==> src/rtl/br_resolver.sv <==
// ---------------------------------------------------------------------------
// br_resolver
//
// This block resolves conditional branches. It keeps a small shadow copy of
// the fetch-time branch prediction for the instructions in ID and EX. When
// EX reports the real branch outcome, the block:
//   - tells the predictor to update (exactly once per branch), and
//   - on a mispredict, raises a one-cycle flush and a corrected fetch PC.
//
// Optional feature: define the macro BR_STATS_EN to add saturating
// resolved-branch and mispredict counters (br_cnt / miss_cnt ports).
//
// Ports:
//   cpu_clk         in   1   core clock
//   cpu_rst         in   1   asynchronous active-high reset
//   if_valid        in   1   IF holds a valid instruction
//   if_is_B         in   1   IF instruction predecoded as conditional branch
//   if_pre_br       in   1   predictor output sampled in IF (1 = taken)
//   if_pc           in  32   PC of the IF instruction
//   pipe_stall      in   1   hold IF/ID and ID/EX this cycle
//   ex_is_B         in   1   EX decoded a conditional branch
//   ex_real_br      in   1   EX branch outcome (1 = taken)
//   ex_br_target    in  32   EX computed branch target
//   is_B            out  1   predictor update enable
//   real_br         out  1   predictor update outcome
//   flush           out  1   one-cycle pulse: squash IF/ID and ID/EX
//   redirect_valid  out  1   redirect_pc is valid (same as flush)
//   redirect_pc     out 32   corrected fetch PC
//   br_cnt          out 32   resolved-branch count   (BR_STATS_EN only)
//   miss_cnt        out 32   mispredict count        (BR_STATS_EN only)
// ---------------------------------------------------------------------------
module br_resolver (
    input  logic        cpu_clk,
    input  logic        cpu_rst,
    input  logic        if_valid,
    input  logic        if_is_B,
    input  logic        if_pre_br,
    input  logic [31:0] if_pc,
    input  logic        pipe_stall,
    input  logic        ex_is_B,
    input  logic        ex_real_br,
    input  logic [31:0] ex_br_target,
    output logic        is_B,
    output logic        real_br,
    output logic        flush,
    output logic        redirect_valid,
    output logic [31:0] redirect_pc
`ifdef BR_STATS_EN
    ,
    output logic [31:0] br_cnt,
    output logic [31:0] miss_cnt
`endif
);

    typedef struct packed {
        logic        valid;
        logic        is_b;
        logic        pre_br;
        logic [31:0] pc;
    } slot_t;

    slot_t s_id;
    slot_t s_ex;

    logic pred;
    logic resolve;
    logic mispredict;

    // A non-branch in IF never looks "taken" from the predictor's side, so
    // the prediction is masked by the fetch-time predecode bit.
    assign pred = s_ex.is_b & s_ex.pre_br;

    // A branch only resolves when it is really in EX (valid shadow slot) and
    // the pipeline is moving; while stalled, EX will present the same branch
    // again, so resolving now would update the predictor twice.
    assign resolve    = s_ex.valid & ex_is_B & ~pipe_stall;
    assign mispredict = resolve & (ex_real_br != pred);

    assign is_B           = resolve;
    assign real_br        = ex_real_br;
    assign redirect_valid = flush;

    // Shadow slots track the pipeline registers. A mispredict squashes both
    // younger instructions; otherwise they advance unless the pipe stalls.
    // During the flush cycle itself the slots load normally, picking up the
    // redirected fetch.
    always_ff @(posedge cpu_clk or posedge cpu_rst) begin
        if (cpu_rst) begin
            s_id <= '0;
            s_ex <= '0;
        end else if (mispredict) begin
            s_id.valid <= 1'b0;
            s_ex.valid <= 1'b0;
        end else if (!pipe_stall) begin
            s_ex <= s_id;
            s_id <= '{valid: if_valid, is_b: if_is_B, pre_br: if_pre_br, pc: if_pc};
        end
    end

    // Flush pulse and corrected PC are captured on the mispredict edge.
    // redirect_pc keeps its last value between flushes. The not-taken fall
    // through address wraps naturally in 32-bit arithmetic.
    always_ff @(posedge cpu_clk or posedge cpu_rst) begin
        if (cpu_rst) begin
            flush       <= 1'b0;
            redirect_pc <= '0;
        end else begin
            flush <= mispredict;
            if (mispredict) begin
                redirect_pc <= ex_real_br ? ex_br_target : (s_ex.pc + 32'd4);
            end
        end
    end

`ifdef BR_STATS_EN
    // Statistics counters saturate instead of wrapping so long runs never
    // report a misleadingly small count.
    always_ff @(posedge cpu_clk or posedge cpu_rst) begin
        if (cpu_rst) begin
            br_cnt   <= '0;
            miss_cnt <= '0;
        end else begin
            if (resolve && (br_cnt != 32'hFFFF_FFFF)) begin
                br_cnt <= br_cnt + 32'd1;
            end
            if (mispredict && (miss_cnt != 32'hFFFF_FFFF)) begin
                miss_cnt <= miss_cnt + 32'd1;
            end
        end
    end
`endif

endmodule

==> config.mk <==
export PLATFORM = asap7
export DESIGN_NAME = br_resolver
export DESIGN_NICKNAME = d
export VERILOG_FILES = /design/src/rtl/br_resolver.sv
export SDC_FILE = /design/constraint.sdc
export NUM_CORES = 1
export LEC_CHECK = 0
export ABC_AREA = 1
export BUFFER_PORTS_ARGS = -buffer_cell BUFx3_ASAP7_75t_R
export CAP_MARGIN = 10
export CORE_MARGIN = 1
export CORE_UTILIZATION = 45
export CORNER = TC
export DETAILED_ROUTE_END_ITERATION = 10
export PLACE_DENSITY = 0.77
export SYNTH_ARGS = -nofsm -noshare
export SYNTH_HDL_FRONTEND = slang
export SYNTH_SLANG_ARGS = --single-unit
==> constraint.sdc <==
# times in ps, capacitances in fF
create_clock -name cpu_clk -period 280 [get_ports cpu_clk]
set_clock_uncertainty 20 [all_clocks]
set_input_delay 28 -clock cpu_clk [delete_from_list [all_inputs] [get_ports cpu_clk]]
set_output_delay 28 -clock cpu_clk [all_outputs]
set_load 0.5 [all_outputs]
# == Word-level counts from Yosys, hierarchy flattened ==
# Cells that the tools add are included.
# classes
n_addsub,1
n_eq_ne,2
muxes,5
bitwise,6
n_reduce_logical,1
# ops
operator,count
2-to-1 mux 35 bit,2
"adder 32 x 3 -> 32 bit, second input constant",1
2-to-1 mux 32 bit,1
AND 1 bit,4
2-to-1 mux 1 bit,2
"inequality test 2 x 1 -> 1 bit, second input constant",1
NOT 1 bit,2
AND reduction 2 bit,1
inequality test 1 bit,1
# totals
register_bits,103
output_inout_bits,36
word_cells,25

# == Logic depth before layout (Yosys ltp) ==
# logic_depth
ltp_word,5
mapped_depth,9

# == Least setup slack after synthesis ==
# No wires, ideal clock.
# synth_timing
path_kind,reg-to-reg
startpoint,register s_ex[2] in the netlist's numbering
endpoint,register redirect_pc[22]
setup_ps,25.1
arrival_time_ps,250.9
required_time_ps,234.9
setup_slack_ps,-16.0
stages_incl_launch_ff,9
path_buffers,0
path_cell_list,DFFASRHQNx1 -> NOR2x1 -> NAND2x2 -> NOR2x1 -> NAND2x2 -> INVx1 -> NAND2x1 -> AOI21x1 -> OAI21x1
# synth_between
elab_chain_len,2
# synth_lines
item,line_no,rtl
start: declaration,63,slot_t s_ex;
start signal: assignment,95,s_ex <= s_id;
adder 32 x 3 -> 32 bit,110,redirect_pc <= ex_real_br ? ex_br_target : (s_ex.pc + 32'd4);
2-to-1 mux 32 bit,110,
end signal: assignment,110,
end: declaration,47,output logic [31:0] redirect_pc
# No other way between the ends.
# A chain may end at the register's enable or synchronous reset.

# == Worst setup path in the final report ==
# layout_timing
startpoint,register s_ex[32] in the netlist's numbering
endpoint,register s_ex[20] in the netlist's numbering
# layout_between
elab_chain_len,5
# layout_lines
item,line_no,rtl
AND 1 bit,71,assign pred = s_ex.is_b & s_ex.pre_br;
inequality test 1 bit,77,assign mispredict = resolve & (ex_real_br != pred);
AND 1 bit,77,
NOT 1 bit (no source line),--,
AND reduction 2 bit (no source line),--,
# No other way between the ends.

==> metrics.log <==
INFO  metric grt_overflow = 0
INFO  metric fmaxAchievable = 3530 MHz
INFO  metric r2r.worst_path.cells = 8
INFO  metric core.rowCount = 49
INFO  metric wl = 1.980 mm
INFO  metric drt_pass_1_iters = 4
INFO  metric arrival = 315 ps
INFO  metric critical_path.max_fanout = 7
INFO  metric category_of_the_worst_setup_path_capture_point = flip-flop
INFO  metric layout.cells.most_common = BUFx2_ASAP7_75t_R
INFO  metric stdcell_count = 1151
INFO  metric leakage = ~95 nW
INFO  metric violations = setup timing
INFO  metric syn-mean-instance-area = 0.1417 um^2
INFO  metric final_antenna_net_count = 0
INFO  metric drive_gt1_frac = 0.4444
INFO  metric pwr-share-seq = 0.418
INFO  metric floorplan.core_area = 177.9 um^2
INFO  metric input_output_buffers = 107
INFO  metric floorplan.die_area = 240.7 um^2
INFO  metric finalNetCount = about 1100
INFO  metric hold-worst-slack = 2.764 ps
INFO  metric yosys_warnings = 1
INFO  metric maxCapViolCount = 0
INFO  metric starting_density = 0.4620
INFO  metric criticalPathCategory = reg -> reg
INFO  metric cts_root_buf = BUFx4_ASAP7_75t_R
INFO  metric layout_common_cells = 192 x BUFx2_ASAP7_75t_R, 176 x BUFx3_ASAP7_75t_R, 103 x DFFASRHQNx1_ASAP7_75t_R, 103 x TIEHIx1_ASAP7_75t_R, 83 x NOR2x1_ASAP7_75t_R
INFO  metric detailedPlacementHpwl = 1.259 mm
INFO  metric gp_congestion = 0.5512
INFO  metric final-hold-violation-count = 0
INFO  metric synthTopCellsByArea = DFFASRHQNx1_ASAP7_75t_R 48%, OAI21x1_ASAP7_75t_R 11%, NOR2x1_ASAP7_75t_R 9.7%
INFO  metric cts.sinks = between 100 and 150
INFO  metric rsz_0062_raised_after_global_routing = yes
INFO  metric drc_errors = 0
INFO  metric period_needed = approximately 280 ps
INFO  metric switching_share = 0.3379
INFO  metric area_growth = 51.50%
INFO  metric drt_first_iter_violations = about 160
INFO  metric internal-power = between 0.8 and 0.9 mW
INFO  metric powerDensity = 10490 nW/um^2
INFO  metric holdCritPathClass = in -> reg
INFO  metric total_negative_slack_for_setup_checks = -16.61 ps
INFO  metric whs_path_depth = 5
INFO  metric synth-seq-cells = between 100 and 150
INFO  metric first_global_vias = 6342
INFO  metric syn-instance-count = 580
INFO  metric sequential_cell_area = 39.05 um^2
INFO  metric slew_headroom = 0.5276
INFO  metric timing.final.crit_share = 1.012
INFO  metric clk_pin_slew_worst_paths = 33 ps
INFO  metric cts.htree.levels = 3
INFO  metric cts_max_path_buffers = 2
INFO  metric grt_max_degree = 70
INFO  metric ir_worst_vdd = 0.003798 V
INFO  metric synth_top_cell_area_share = 0.4751
INFO  metric dieHeight = 15.51 um
INFO  metric worst_setup_path_start_kind = flip-flop
INFO  metric sequential_share_of_the_synthesized_area = 0.4751
INFO  metric floorplan.io_pins = 108
INFO  metric cts-buffers-inserted = 9
INFO  metric slew_viol_final = 0
INFO  metric antenna_cells_inserted = 0
INFO  metric post_synth_instance_area = around 80 um^2
INFO  metric status = finished, violations left
INFO  metric pre_cts_ws = -6.603 ps
INFO  metric combinationalPowerShare = 0.391
INFO  metric report.final.setup_viol = 15
INFO  metric number_of_inserted_filler_cells_in_the_final_layout = 818
INFO  metric die-width = 15.51 um
INFO  metric multi_input_area = 38.80 um^2
INFO  metric avgRoutedWirePerCell = 1.720 um
INFO  metric fin_total_pwr = 1.307 mW
INFO  metric synth_cell_types = 24
INFO  metric worstPathRequired = around 310 ps
INFO  metric via_count = 6967
INFO  metric power.clock.fraction = 0.191
INFO  metric dp_cells = 907
INFO  metric clkLatencyLatePin = 69 ps
INFO  metric grt_first_pass_wirelength = 3.057 mm
INFO  metric setup_ws = -3.304 ps
INFO  metric post-synth-top-area-cell = DFFASRHQNx1_ASAP7_75t_R
INFO  metric vias_per_cell = a little over 6
INFO  metric power_switching = ~0.44 mW
INFO  metric gr-usage-all-layers = 0.09566
INFO  metric clock_tree_from_tritoncts = done
INFO  metric max_slew.worst_pin.slew = 151.2 ps
final cells by class:
class | count | area share
sequential | 103 | 0.3136
multi-input combinational | 383 | 0.3116
inverter | 56 | 0.02026
tap | 98 | 0.02295
tie | 103 | 0.03618
timing repair buffer | 392 | 0.2778
clock inverter | 4 | 0.006674
clock buffer | 12 | 0.01101
cells by family (layout without fill, tap and decap cells):
kind of cell / after synthesis / after routing / synth area share
AND/OR/NAND/NOR: 206 / 206 / 0.2241
buffers and inverters: 93 / 464 / 0.06369
XOR/XNOR: 3 / 3 / 0.006032
flip-flops: 103 / 103 / 0.4751
other: 1 / 103 / 0.0005322
AO/OA/AOI/OAI: 174 / 174 / 0.2306
power by group through the flow:
stage	clock [mW]	combinational (mW)	sequential (mW)
3_5_place_dp	0	0.427	0.557
5_1_grt	0.261	0.537	0.551
3_3_place_gp	0	0.423	0.555
2_1_floorplan	0	0.261	0.553
6_report	0.250	0.511	0.546
4_1_cts	0.250	0.480	0.545
repair_timing:
action / 4_1_cts / 5_1_grt
resized for setup: 6 / 29
setup buffers: 6 / 19
endpoints found under the setup margin: 32 / 72
hold buffers: 187 / 3
gates cloned: 1 / 12
hold endpoints to repair: 98 / 3
pin swaps: 4 / 25
Yosys cell counts (all sizes together):
| library cell | n |
|---|---|
| DFFASRHQN | 103 |
| NOR2 | 92 |
| OAI21 | 78 |
| NAND2 | 66 |
| INV | 56 |
| AO21 | 47 |
| BUF | 37 |
| OR3 | 31 |
| AOI21 | 20 |
| OA21 | 16 |
| AO22 | 8 |
| OR2 | 8 |
| AND2 | 6 |
| OAI22 | 4 |
| XOR2 | 3 |
| NAND3 | 2 |
| OA22 | 1 |
| OR4 | 1 |
| TIEHI | 1 |
per-layer routing:
metal	up-vias	wire length, um	track usage
M4	66	189	0.01997
M6	0	0	0
M7	-	0	0
M3	467	1018	0.1952
M5	0	68	0.02834
M1	2702	-	-
M2	3732	703	0.2233
registers in the layout (all words and copies together), names as in the netlist:
signal and cells:
s_ex 35, s_id 35, redirect_pc 32, flush 1
worst max-delay path: stages, from the launching register on:
cell	delay, ps
DFFASRHQNx1_ASAP7_75t_R	67
NOR2x1_ASAP7_75t_R	20
XOR2x1_ASAP7_75t_R	30
NOR2x2_ASAP7_75t_R	20
NOR2x2_ASAP7_75t_R	17
BUFx6f_ASAP7_75t_R	30
BUFx12f_ASAP7_75t_R	25
NAND2x2_ASAP7_75t_R	10
OA21x2_ASAP7_75t_R	23
stage by stage:
| stage | instance area [um^2] | util |
|---|---|---|
| final | 124.5 | 0.6999 |
| after global routing | 124.5 | 0.6999 |
| after CTS | 119.0 | 0.6690 |
| after detailed placement | 102.2 | 0.5743 |
| after global placement | 102.2 | 0.5743 |
| after floorplan | 86.78 | - |
final timing paths:
kind	end	slack (ps)	startpoint
setup / recovery	s_ex[20]	-3	s_ex[32]
hold / removal	s_id[6]	3	if_pc[6]
setup reg to reg	s_ex[20]	-3	s_ex[32]
hold reg to reg	redirect_pc[17]	37	redirect_pc[17]
max in group asynchronous	s_id[30]	163	cpu_rst
min in group asynchronous	redirect_pc[0]	16	cpu_rst
Note: power is estimated with default switching activity, not from simulation.
